==> src/rtl/prng_hist.sv <==
// rtl/prng_hist.sv - histogram checker binning the top Bbits of each prng word over Nsamp samples.
// Optional sum-of-squares readout statistic is built only when PRNG_HIST_CHI_EN is defined.
module prng_hist #(
  parameter int          Wout  = 32,
  parameter int          Bbits = 4,
  parameter int          Wcnt  = 24,
  parameter int unsigned Nsamp = 65536
) (
  input  logic                      clk,
  input  logic                      rst,
  input  logic [Wout-1:0]           din,
  input  logic                      start,
  output logic                      busy,
  output logic                      done,
  output logic                      sat,
  output logic                      hist_valid,
  input  logic                      hist_ready,
  output logic [Bbits-1:0]          hist_bin,
  output logic [Wcnt-1:0]           hist_count,
  output logic                      hist_last,
  output logic [2*Wcnt+Bbits-1:0]   hist_sumsq
);

  localparam int               NBINS    = 2**Bbits;
  localparam int               SW       = 2*Wcnt+Bbits;
  localparam logic [Bbits-1:0] LAST_BIN = '1;
  localparam logic [31:0]      SLAST    = 32'(Nsamp - 1);

  typedef enum logic [2:0] {IDLE, CLEAR, ACCUM, DRAIN, READOUT} state_t;

  state_t           state_q;
  logic             busy_q, done_q, sat_q, valid_q;
  logic [Bbits-1:0] idx_q;
  logic [31:0]      scnt_q;
  logic             s1_v_q;
  logic [Bbits-1:0] s1_bin_q;
  logic [Wcnt-1:0]  bins_q [NBINS];

  logic [Wcnt-1:0]  cur_d, bump_d;
  logic             at_max_d;

  // Low din bits never reach a bin index.
  logic unused_din;
  assign unused_din = ^din[Wout-Bbits-1:0];

  // Stage 2 reads the array in the same cycle it writes it back, so a repeat
  // hit on the next cycle already sees the committed increment.
  always_comb begin
    cur_d    = bins_q[s1_bin_q];
    at_max_d = (cur_d == '1);
    bump_d   = at_max_d ? cur_d : cur_d + 1'b1;
  end

  always_ff @(posedge clk or posedge rst) begin
    if (rst) begin
      state_q  <= IDLE;
      busy_q   <= 1'b0;
      done_q   <= 1'b0;
      sat_q    <= 1'b0;
      valid_q  <= 1'b0;
      idx_q    <= '0;
      scnt_q   <= '0;
      s1_v_q   <= 1'b0;
      s1_bin_q <= '0;
      for (int i = 0; i < NBINS; i++) bins_q[i] <= '0;
    end else begin
      done_q <= 1'b0;
      s1_v_q <= 1'b0;
      if (s1_v_q) begin
        bins_q[s1_bin_q] <= bump_d;
        if (at_max_d) sat_q <= 1'b1;
      end
      case (state_q)
        IDLE: begin
          if (start) begin
            state_q <= CLEAR;
            busy_q  <= 1'b1;
            sat_q   <= 1'b0;
            idx_q   <= '0;
          end
        end
        CLEAR: begin
          bins_q[idx_q] <= '0;
          idx_q         <= idx_q + 1'b1;
          if (idx_q == LAST_BIN) begin
            state_q <= ACCUM;
            scnt_q  <= '0;
          end
        end
        ACCUM: begin
          s1_v_q   <= 1'b1;
          s1_bin_q <= din[Wout-1 -: Bbits];
          scnt_q   <= scnt_q + 32'd1;
          if (scnt_q == SLAST) state_q <= DRAIN;
        end
        DRAIN: begin
          state_q <= READOUT;
          idx_q   <= '0;
          valid_q <= 1'b1;
        end
        READOUT: begin
          if (hist_ready) begin
            if (idx_q == LAST_BIN) begin
              state_q <= IDLE;
              valid_q <= 1'b0;
              busy_q  <= 1'b0;
              done_q  <= 1'b1;
              idx_q   <= '0;
            end else begin
              idx_q <= idx_q + 1'b1;
            end
          end
        end
        default: state_q <= IDLE;
      endcase
    end
  end

  assign busy       = busy_q;
  assign done       = done_q;
  assign sat        = sat_q;
  assign hist_valid = valid_q;
  assign hist_bin   = valid_q ? idx_q : '0;
  assign hist_count = valid_q ? bins_q[idx_q] : '0;
  assign hist_last  = valid_q && (idx_q == LAST_BIN);

`ifdef PRNG_HIST_CHI_EN
  logic [SW-1:0] sumsq_q;

  always_ff @(posedge clk or posedge rst) begin
    if (rst) begin
      sumsq_q <= '0;
    end else if (state_q == IDLE && start) begin
      sumsq_q <= '0;
    end else if (valid_q && hist_ready) begin
      sumsq_q <= sumsq_q + SW'(hist_count) * SW'(hist_count);
    end
  end

  assign hist_sumsq = sumsq_q;
`else
  assign hist_sumsq = '0;
`endif

endmodule

==> config.mk <==
export PLATFORM = ihp-sg13g2
export DESIGN_NAME = prng_hist
export DESIGN_NICKNAME = d
export VERILOG_FILES = /design/src/rtl/prng_hist.sv
export SDC_FILE = /design/constraint.sdc
export NUM_CORES = 1
export LEC_CHECK = 0
export ABC_AREA = 1
export BUFFER_PORTS_ARGS = -buffer_cell sg13g2_buf_2
export CAP_MARGIN = 20
export CORE_UTILIZATION = 40
export CTS_CLUSTER_SIZE = 5
export DETAILED_ROUTE_END_ITERATION = 6
export PLACE_DENSITY = 0.63
export SKIP_LAST_GASP = 1
export SYNTH_ARGS = -nofsm -noshare
export SYNTH_HDL_FRONTEND = slang
export SYNTH_SLANG_ARGS = --single-unit
==> constraint.sdc <==
create_clock -name clk -period 16.85 [get_ports clk]
set_input_delay 0.8425 -clock clk [delete_from_list [all_inputs] [get_ports clk]]
set_output_delay 0.8425 -clock clk [all_outputs]
set_load 0.01 [all_outputs]
# Word level (Yosys, flattened, before mapping)
# Index checks and enable logic that the tools add are counted.
[word_totals] reg_bits=432 inputBits=36 out_inout_bits=85 word_cells=102
[classes] n_addsub=3 order_cmp=4 n_eq_ne=12 mux=41 bitwise=4 reduce_logical=13
[op_table] op="2-to-1 mux 384 bit" n=2
[op_table] op="bitwise AND 384 bit" n=1
[op_table] op="bitwise mux 384 bit" n=1
[op_table] op="inverter 384 bit" n=1
[op_table] op="binary-select mux 24 bit (select 4 bit)" n=2
[op_table] op="demux 24 bit (select 4 bit)" n=2
[op_table] op="2-to-1 mux 24 bit" n=8
[op_table] op="one-hot mux 32 bit (2 select lines)" n=1
[op_table] op="adder 32 x 1 -> 32 bit, second input constant" n=1
[op_table] op="== test 32 x 16 -> 1 bit, second input constant" n=1
[op_table] op="2-to-1 mux 32 bit" n=1
[op_table] op="adder 24 x 1 -> 24 bit, second input constant" n=1
[op_table] op="== test 24 bit, second input constant" n=1
[op_table] op="2-to-1 mux 4 bit" n=4
[op_table] op="one-hot mux 4 bit (4 select lines)" n=1
[op_table] op="2-to-1 mux 3 bit" n=5
[op_table] op="one-hot mux 3 bit (5 select lines)" n=1
[op_table] op="2-to-1 mux 1 bit" n=11
[op_table] op="greater-or-equal comparator 5 bit, second input constant" n=2
[op_table] op="< comparator 5 x 1 -> 1 bit, second input constant" n=2
[op_table] op="inequality test 2 bit, second input constant" n=5
[op_table] op="inverter 4 -> 5 bit" n=2
[op_table] op="== test 3 x 2 -> 1 bit, second input constant" n=2
[op_table] op="AND reduction 3 bit" n=2
[op_table] op="12 further kinds" n=17

# Logic depth before layout (Yosys ltp)
# Gate-level depths: netlist (run 1).
[depth] depth_word=10 ltp_mapped=29 depth_no_buf=24

# Least setup slack after synthesis (run 1)
# OpenSTA, ideal clock, no wires.
[synth_timing] kind="flip-flop to flip-flop" startpoint="register s1_bin_q[0]" endpoint="register bins_q[146] (netlist name)" setup_ps=125 arrival_time_ps=2452 t_required_ps=16725 setup_slack_ps=14272 stages_incl_launch_ff=28 n_path_buf=9 cell_sequence="dfrbpq_1 -> buf_8 -> buf_16 -> nand2_1 -> buf_4 -> inv_2 -> buf_8 -> a22oi_1 -> nand2_1 -> nand2_1 -> nand2_1 -> nor2_1 -> nor3_2 -> nand4_1 -> buf_4 -> nor3_2 -> nand4_1 -> buf_4 -> nor3_2 -> nand3_1 -> nor2_2 -> nand3_1 -> nor2b_2 -> buf_8 -> nor2_2 -> buf_8 -> buf_8 -> a21oi_2"
[synth_via] elab_chain_len=10 elab_cells_between_ends=16 classes_between="1 x add/sub; 2 x order compare; 1 x eq/ne; 9 x mux; 2 x bitwise; 1 x reduce/logical"
[synth_rtl] element="from (decl)" line="36" rtl="logic [Bbits-1:0] s1_bin_q;"
[synth_rtl] element="from (signal assigned)" line="92" rtl="s1_bin_q <= din[Wout-1 -: Bbits];"
[synth_rtl] element="inverter 4 -> 5 bit (not written as such) *" line="49, 70"
[synth_rtl] element="binary-select mux 24 bit (select 4 bit)" line="49" rtl="cur_d = bins_q[s1_bin_q];"
[synth_rtl] element="2-to-1 mux 24 bit (not written as such) (2 in series)" line="49"
[synth_rtl] element="adder 24 x 1 -> 24 bit / == test 24 bit (equally long branches)" line="51, 50"
[synth_rtl] element="2-to-1 mux 24 bit" line="51" rtl="bump_d = at_max_d ? cur_d : cur_d + 1'b1;"
[synth_rtl] element="bitwise mux 384 bit *" line="70" rtl="bins_q[s1_bin_q] <= bump_d;"
[synth_rtl] element="2-to-1 mux 384 bit *" line="69" rtl="if (s1_v_q) begin"
[synth_rtl] element="bitwise AND 384 bit (no line)"
[synth_rtl] element="2-to-1 mux 384 bit *" line="73" rtl="case (state_q)"
[synth_rtl] element="to (signal, indexed assignment)" line="70"
[synth_rtl] element="to (decl)" line="37" rtl="logic [Wcnt-1:0] bins_q [NBINS];"
# Every way passes the cells marked *; elsewhere a longest branch is shown, timed or not. The select of a mux whose other input is x is not followed.
# A chain may end at the register's enable or synchronous reset.

# Worst setup path in the final report (run 1)
[layout_timing] startpoint="register s1_bin_q[1]" endpoint="register bins_q[122] (netlist name)"
# Same word-level chain as after synthesis.

==> metrics.yaml, run 1 <==
status: "finished, violations left"
violations: "fanout limit"
required_ns: 17.06
first_pass_iters: 5
wl_metal4_um: 11200
wl_per_cell_um: 41.0
path_class: "flop to flop"
ys_seq_elements: 432
grt_pass1_vias: 22900
drv_fanout: 1
setup_violations: 0
grt_max_degree: 17
grt_setup_unrepaired: "false"
maxCapViolCount: 0
ff2ff_path_depth: 26
clock_latency_ns: 0.34
cts_hold_buf: 0
dieArea_um2: 135000
clock-sinks: 432
end_kind: "flop"
power.density_nw_per_um2: 62.5
ctsResizeCount: 0
p_leak_nw: 4050
grt_pass1_wl_um: 183000
port_buffers: 40
drt_wl_total_um: 126000
track_usage_pct: 11.8
ant_nets: 0
synthCells: 2783
io_pins: 121
viasPerCell: 7.72
die_x_um: 368
gp_congestion: 0.520
holdWs_ns: 0.302
cp_max_fo: 8
wl_metal3_um: 59300
cts_setup_buffers: 0
nNetsFinal: 3089
worst_pin_slew_ns: 1.28
syn2layout_area_growth_pct: 11.3
start_kind: "flop"
ys_seq_area_share_pct: 47.8
cts_tree: "done"
route.detailed.drc: 0
clock_skew_ns: 0.00910
vias: 23600
holdCritPathClass: "flop to flop"
htree_levels: 4
final_common_cell: "dfrbpq_1"
peakVddDrop_mv: 1.20
initial_core_util_pct: 40.6
design.core.area_um2: 109000
nWellTaps: 0
hold_depth: 2
die_h_um: 368
synth_cell_type_count: 35
post-route-period-util_pct: 35.2
netlist_area_um2: 44300
drive_above_1_share_pct: 13.4
synth_warnings: 1
finalCriticalPeriod_ns: 5.93
hold_viol_final: 0
numCtsBuffers: 104
final_cell_mix: "dfrbpq_1 (432), buf_1 (428), o21ai_1 (407)"
fp-row-count: 87
clock-root-buffer: "buf_16"
report.final.slew_viol_count: 0
wl_metal2_um: 54200
fmax_ghz: 0.169
slew_headroom_pct: 49.1
place_hpwl_um: 91800
gr-total-overflow: 0
antenna_found_initial: 0
critPathArrivalTime_ns: 6.13
clkTransAtPathRegs_ns: 0.02
setup_tns_ns: 0
antenna_cells: 0
drtIter0Drc: 2024
synth.avg_cell_area_um2: 15.9
cts_buffer_depth: 3
-- Yosys cell counts --
cell type | count | area [um2]
a21o_1 | 12 | 152
a21oi_1 | 334 | 3030
a21oi_2 | 200 | 2900
a221oi_1 | 1 | 14.5
a22oi_1 | 395 | 4290
and2_1 | 6 | 54.4
buf_1 | 273 | 1980
buf_16 | 18 | 816
buf_2 | 17 | 154
buf_4 | 7 | 102
buf_8 | 40 | 943
dfrbpq_1 | 432 | 21200
inv_1 | 138 | 751
inv_2 | 4 | 29.0
inv_4 | 3 | 32.7
mux2_1 | 2 | 36.3
nand2_1 | 183 | 1330
nand2_2 | 9 | 98.0
nand2b_1 | 4 | 36.3
nand3_1 | 41 | 372
nand3b_1 | 1 | 12.7
nand4_1 | 7 | 76.2
nor2_1 | 127 | 922
nor2_2 | 28 | 305
nor2b_1 | 35 | 318
nor2b_2 | 9 | 114
nor3_1 | 19 | 172
nor3_2 | 3 | 49.0
nor4_1 | 11 | 120
o21ai_1 | 407 | 3690
or2_1 | 1 | 9.07
or4_1 | 6 | 87.1
tielo | 1 | 7.26
xnor2_1 | 2 | 29.0
xor2_1 | 7 | 102
-- layer usage --
layer   part of all wire, %  GRT usage, %
Metal2                   43          26.7
Metal5                 0.68         0.150
Metal4                  8.9          1.05
Metal3                   47          19.9
-- kinds of logic (layout without fill, tap and decap cells) --
kind of cell | after synthesis | count (layout) | share of synthesized area [%]
AOI/OAI and AO/OA | 1349 | 1349 | 31.8
buffers and inverters | 500 | 727 | 10.9
and+or+nand+nor | 490 | 490 | 9.20
DFF | 432 | 432 | 47.8
xor gates and xnor gates | 9 | 9 | 0.295
muxes | 2 | 2 | 0.0819
other | 1 | 52 | 0.0164
-- per-stage QoR --
step / setup WS (ns) / power (mW) / instance area (um2) / util (%) / std cells
after floorplan: 8.54 / 1.60 / 44700 / - / 2834
after global placement: 11.19 / 1.70 / 44200 / 40.4 / 2947
after detailed placement: 11.10 / 1.71 / 44200 / 40.4 / 2947
after CTS: 11.06 / 3.06 / 49300 / 45.1 / 3061
after global routing: 10.53 / 3.14 / 49300 / 45.1 / 3061
final: 10.92 / 3.08 / 49300 / 45.1 / 3061
-- flip-flops by register name (all words and copies together) (netlist names) --
register,count
done,1
scnt_q,32
idx_q,4
busy,1
bins_q,384
sat,1
s1_v_q,1
state_q,3
s1_bin_q,4
hist_valid,1
-- where the power goes --
group / internal, mW / switching, mW
Sequential: 1.40 / 0.00841
Clock: 0.974 / 0.395
Combinational: 0.0444 / 0.249
-- path summary, 6_finish.rpt --
kind | start | slack, ns | endpoint
max | s1_bin_q[1] | 10.92 | bins_q[122]
min | sat | 0.30 | sat
max reg2reg | s1_bin_q[1] | 10.92 | bins_q[122]
min reg2reg | sat | 0.30 | sat
max in group asynchronous | rst | 14.38 | bins_q[343]
min in group asynchronous | rst | 0.87 | s1_bin_q[0]
-- cell type report --
cell class                      count  area, um2
Tie cell                           52        377
Multi-Input combinational cell   1850      18300
Clock buffer                      114       5150
Inverter                          145        813
Sequential cell                   432      21200
Timing Repair Buffer              468       3470
Fill cell                        6411      59900
-- worst max-delay path: stages (launching register included) --
cell	delay (ns)
dfrbpq_1	0.33
inv_2	0.15
nor2_2	0.13
buf_1	0.24
buf_1	0.27
buf_1	0.29
buf_1	0.27
buf_1	0.23
a22oi_1	0.09
a21oi_1	0.11
nor3_1	0.06
nand2b_1	0.08
nand4_1	0.35
nor3_2	0.19
nand4_1	0.43
nor3_2	0.28
nand3_1	0.23
nor2_2	0.11
nand3_1	0.15
nor2b_2	0.11
buf_1	0.36
buf_1	0.25
buf_1	0.38
nor2_2	0.17
buf_1	0.19
buf_1	0.21
a21oi_1	0.10
Power figures use the tool's default switching activity.
==> run 2, diff against run 1 <==
==> constraint.sdc (replaced) <==
create_clock -name clk -period 6 [get_ports clk]
set_input_delay 0.3 -clock clk [delete_from_list [all_inputs] [get_ports clk]]
set_output_delay 0.3 -clock clk [all_outputs]
set_load 0.01 [all_outputs]
==> metrics.yaml, run 2 (synthesis gave the netlist of run 1 again) <==
cts_setup_buffers: 0
vias: 23600
clkTransAtPathRegs_ns: 0.02
htree_levels: 4
wl_metal3_um: 57000
setup_tns_ns: 0
grt_max_degree: 17
grt_pass1_wl_um: 179000
p_clk_share_pct: 44.6
design.core.area_um2: 109000
drv_fanout: 1
drive_above_1_share_pct: 13.6
p_int_mw: 6.80
viasPerCell: 7.70
drtIter0Drc: 1962
antenna_found_initial: 0
finalCriticalPeriod_ns: 4.78
fmax_ghz: 0.209
port_buffers: 40
p_sw_mw: 1.80
nNetsFinal: 3094
place_hpwl_um: 91000
worst_pin_slew_ns: 1.11
grt_setup_unrepaired: "false"
antenna_cells: 0
ant_nets: 0
syn2layout_area_growth_pct: 11.4
status: "finished, violations left"
gr-total-overflow: 0
reg_top3: "bins_q: 384 flops, scnt_q: 32 flops"
violations: "fanout limit"
route.detailed.drc: 0
dp.cells: 2952
first_pass_iters: 5
clock_skew_ns: 0.0157
critPathArrivalTime_ns: 4.99
gp_congestion: 0.529
peakVddDrop_mv: 4.11
end_kind: "flop"
die_h_um: 368
wl_metal4_um: 10600
maxCapViolCount: 0
top_register: "bins_q"
cts_buffer_depth: 3
combinationalPowerShare_pct: 9.3
numCtsBuffers: 104
slew_headroom_pct: 55.6
final_common_cell: "dfrbpq_1"
post-route-period-util_pct: 79.6
fp-row-count: 87
cts_tree: "done"
hold_viol_final: 0
clock-root-buffer: "buf_16"
switching_share_pct: 20.9
path_class: "flop to flop"
power.density_nw_per_um2: 174
clock_latency_ns: 0.35
grt_pass1_vias: 23000
required_ns: 6.21
report.final.slew_viol_count: 0
largest_register_ff_count: 384
setup_violations: 0
start_kind: "flop"
final_cell_mix: "dfrbpq_1 (432), buf_1 (427), o21ai_1 (407)"
clock-sinks: 432
track_usage_pct: 11.5
wl_per_cell_um: 40.0
die_x_um: 368
initial_core_util_pct: 40.6
holdCritPathClass: "primary input to flop"
cts_hold_buf: 0
p_leak_nw: 4050
cp_max_fo: 8
drt_wl_total_um: 123000
dieArea_um2: 135000
io_pins: 121
wl_metal2_um: 53800
layout.cells.non_filler: 3066
seq_power_share_pct: 46.1
ctsResizeCount: 0
nWellTaps: 0
-- run 2: changes by cell type in the layout (fill, tap and decap cells not counted), sizes merged --
cell  change
buf       +5
-- run 2: power groups by stage --
stage	clock, mW	combinational [mW]	sequential [mW]
final	3.84	0.803	3.97
after global routing	3.96	0.855	3.97
after CTS	3.84	0.784	3.97
after detailed placement	0	0.782	3.99
after global placement	0	0.777	3.99
after floorplan	0	0.436	4.02
-- run 2: per-stage QoR --
step,util [%],hold slack (ns),setup WS [ns],power (mW),instance area (um2)
final,45.2,0.133,1.22,8.61,49400
after global routing,45.2,0.0490,0.913,8.78,49400
after CTS,45.2,0.0820,1.38,8.59,49400
after detailed placement,40.5,0.304,1.39,4.78,44200
after global placement,40.5,0.293,1.45,4.77,44200
after floorplan,-,0.276,1.83,4.45,44700
-- run 2: final timing paths --
check                             from           to  slack (ns)  cells after the start
setup / recovery           s1_bin_q[1]  bins_q[374]        1.22                     25
hold / removal                 din[30]  s1_bin_q[2]        0.13                      3
setup reg to reg           s1_bin_q[1]  bins_q[374]        1.22                     25
hold reg to reg                    sat          sat        0.31                      2
max in group asynchronous          rst  bins_q[319]        4.40                      8
min in group asynchronous          rst  bins_q[340]        0.43                      3
-- run 2: area by class of cell --
class                      count  area [um2]
clock buffer                 114        5150
fill                        6410       59900
inverter                     145         815
tie                           52         377
multi-input combinational   1850       18300
sequential                   432       21200
timing repair buffer         473        3520
-- run 2: layer usage --
metal | global-route usage (%) | share of wire, %
Metal5 | 0.148 | 1.0
Metal4 | 1.23 | 8.6
Metal3 | 19.5 | 46
Metal2 | 25.8 | 44
-- run 2: worst max-delay path, stage by stage, from the launching register on --
cell	delay (ns)
dfrbpq_1	0.19
buf_1	0.23
nand2_1	0.14
inv_2	0.15
buf_1	0.32
nand2_1	0.11
nand2_1	0.05
nor2_1	0.05
nor2_2	0.04
nor2_1	0.06
nand2_2	0.05
nand2_2	0.14
nor3_2	0.27
nand4_1	0.41
nor3_2	0.18
nand4_1	0.29
nor3_2	0.22
nand3_1	0.25
nor2_2	0.13
nand3_1	0.16
nor2b_2	0.35
buf_2	0.26
nor2_2	0.10
buf_1	0.18
buf_1	0.21
a21oi_2	0.09
==> run 3, diff against run 2 <==
--- a/config.mk
+++ b/config.mk
@@ -5,13 +5,13 @@
 export SDC_FILE = /design/constraint.sdc
 export NUM_CORES = 1
 export LEC_CHECK = 0
-export ABC_AREA = 1
+export ABC_AREA = 0
 export BUFFER_PORTS_ARGS = -buffer_cell sg13g2_buf_2
 export CAP_MARGIN = 20
 export CORE_UTILIZATION = 40
 export CTS_CLUSTER_SIZE = 5
 export DETAILED_ROUTE_END_ITERATION = 6
-export PLACE_DENSITY = 0.63
+export PLACE_DENSITY = 0.65
 export SKIP_LAST_GASP = 1
 export SYNTH_ARGS = -nofsm -noshare
 export SYNTH_HDL_FRONTEND = slang
==> constraint.sdc (replaced) <==
create_clock -name clk -period 4 [get_ports clk]
set_input_delay 0.2 -clock clk [delete_from_list [all_inputs] [get_ports clk]]
set_output_delay 0.2 -clock clk [all_outputs]
set_load 0.01 [all_outputs]
==> metrics.yaml, run 3 <==
wl_per_cell_um: 47.0
worst_pin_slew_ns: 0.923
holdCritPathClass: "primary input to flop"
drv_fanout: 1
yosysTopAreaCell: "dfrbpq_1"
reg_top3: "bins_q: 384 flops, scnt_q: 32 flops"
report.final.slew_viol_count: 0
fmax_ghz: 0.299
drive_above_1_share_pct: 13.8
antenna_found_initial: 0
netlist.area_leader.share_pct: 44.4
nNetsFinal: 2634
final_cell_mix: "dfrbpq_1 (432), o21ai_1 (391), buf_1 (377)"
start_kind: "flop"
initial_core_util_pct: 40.7
min-delay-start: "din[30]"
fp-row-count: 90
viasPerCell: 8.31
design.core.area_um2: 117000
synth.avg_cell_area_um2: 19.9
critPathArrivalTime_ns: 3.55
r2r_end: "bins_q[360]"
track_usage_pct: 10.8
clock_skew_ns: 0.00860
power.density_nw_per_um2: 296
cts_tree: "done"
clock-sinks: 432
nFillCells: 6608
grt_max_degree: 17
yosysMostFrequentCell: "dfrbpq_1"
multi_input_comb_area_um2: 21900
die_x_um: 380
hold_depth: 2
nWellTaps: 0
wl_metal4_um: 8800
wl_metal2_um: 57600
gp_congestion: 0.537
path_class: "flop to flop"
drtIter0Drc: 1866
place_hpwl_um: 89700
finalCriticalPeriod_ns: 3.34
hold_path_end: "s1_bin_q[2]"
die_h_um: 380
p_clk_share_pct: 37.5
layout.cells.non_filler: 2606
vias: 21700
maxCapViolCount: 0
combinationalPowerShare_pct: 23.3
antenna_cells: 0
clock_latency_ns: 0.34
post-route-period-util_pct: 83.5
ant_nets: 0
ff_latch_area_um2: 21200
wl_metal3_um: 55600
first_pass_iters: 6
io_pins: 121
required_ns: 4.21
hold_viol_final: 0
routed.top_layer: "Metal5"
cp_max_fo: 8
p_sw_mw: 3.36
slew_headroom_pct: 63.2
dieArea_um2: 145000
setup_violations: 0
synthTopCellsByCount: "dfrbpq_1 (432), o21ai_1 (391), buf_1 (243)"
p_int_mw: 12.1
end_kind: "flop"
htree_levels: 4
route.detailed.drc: 0
netlist_area_um2: 47700
gr-total-overflow: 0
rrSetupSlack_ns: 0.66
final_common_cell: "dfrbpq_1"
ys_seq_elements: 432
ff2ff_path_depth: 13
synthCells: 2391
p_leak_nw: 4440
violations: "fanout limit"
setup_tns_ns: 0
seq_power_share_pct: 39.2
cts_buffer_depth: 3
peakVddDrop_mv: 4.51
r2r-start: "s1_bin_q[3]"
synth_cell_type_count: 38
largest_register_ff_count: 384
dp.cells: 2492
synth_warnings: 1
numCtsBuffers: 104
status: "finished, violations left"
grt_pass1_wl_um: 177000
top_register: "bins_q"
syn2layout_area_growth_pct: 9.19
clkTransAtPathRegs_ns: 0.02
grt_setup_unrepaired: "false"
grt_pass1_vias: 21200
switching_share_pct: 21.8
clock-root-buffer: "buf_16"
port_buffers: 40
synth_flop_cell: "dfrbpq_1"
synthTopCellsByArea: "dfrbpq_1 (44%), mux4_1 (17%), o21ai_1 (7.4%), a21oi_2 (4.7%), a21oi_1 (4.3%)"
ctsResizeCount: 0
ys_seq_area_share_pct: 44.4
drt_wl_total_um: 123000
cts_setup_buffers: 0
cts_hold_buf: 0
## run 3: worst max-delay path by stage
| stage | endpoint | cells past startpoint | startpoint | slack [ns] |
|---|---|---|---|---|
| after CTS | bins_q[360] | 13 | s1_bin_q[3] | 0.72 |
| after global placement | bins_q[154] | 12 | s1_bin_q[3] | 0.77 |
| after detailed placement | bins_q[360] | 13 | s1_bin_q[3] | 0.77 |
| final | bins_q[360] | 13 | s1_bin_q[3] | 0.66 |
| after global routing | bins_q[158] | 12 | s1_bin_q[3] | 0.44 |
| after floorplan | bins_q[0] | 1 | rst | 1.73 |
## run 3: critical path, stage by stage, from the launching register on
cell and delay (ns):
dfrbpq_1 0.27, buf_1 0.19, and2_1 0.39, buf_1 0.32, buf_1 0.26, a22oi_1 0.18, a22oi_1 0.25, nand4_1 0.30
nor4_2 0.17, buf_1 0.32, a21oi_1 0.10, buf_1 0.16, buf_1 0.19, a21oi_1 0.10
## run 3: kinds of logic (layout without fill, tap and decap cells)
logic type | after synthesis | after routing | synth area share [%]
and+or+nand+nor | 398 | 398 | 7.82
buffers and inverters | 413 | 577 | 9.71
xor gates and xnor gates | 10 | 10 | 0.305
DFF | 432 | 432 | 44.4
other | 1 | 52 | 0.0152
muxes | 227 | 227 | 17.7
AOI/OAI and AO/OA | 910 | 910 | 20.0
## run 3: power by group through the flow
stage          clock (mW)  sequential [mW]  combinational [mW]
2_1_floorplan           0             6.04                2.98
3_3_place_gp            0             6.08                3.51
3_5_place_dp            0             6.08                3.53
4_1_cts              5.77             6.04                3.54
5_1_grt              5.95             6.05                3.70
6_report             5.78             6.04                3.59
## run 3: metrics by stage
step           setup WS [ns]  instance area (um2)  util, %  total power [mW]  hold WS, ns
3_5_place_dp           0.771                46900     40.0              9.62        0.292
3_3_place_gp           0.766                46900     40.0              9.59        0.287
4_1_cts                0.723                52000     44.4              15.3       0.0163
6_report               0.658                52000     44.4              15.4       0.0603
5_1_grt                0.438                52000     44.4              15.7      0.00136
2_1_floorplan           1.73                48000        -              9.03        0.270
## run 3: metal layers
metal	up-vias	GRT usage [%]
Metal5	-	0.0451
Metal4	66	0.838
Metal3	1149	17.7
Metal2	10700	25.4
Metal1	9750	-
## run 3: cell type report
class,count,area share (%)
multi-input combinational,1545,42.0
inverter,21,0.230
sequential,432,40.7
timing repair buffer,442,6.47
clock buffer,114,9.89
tie,52,0.725
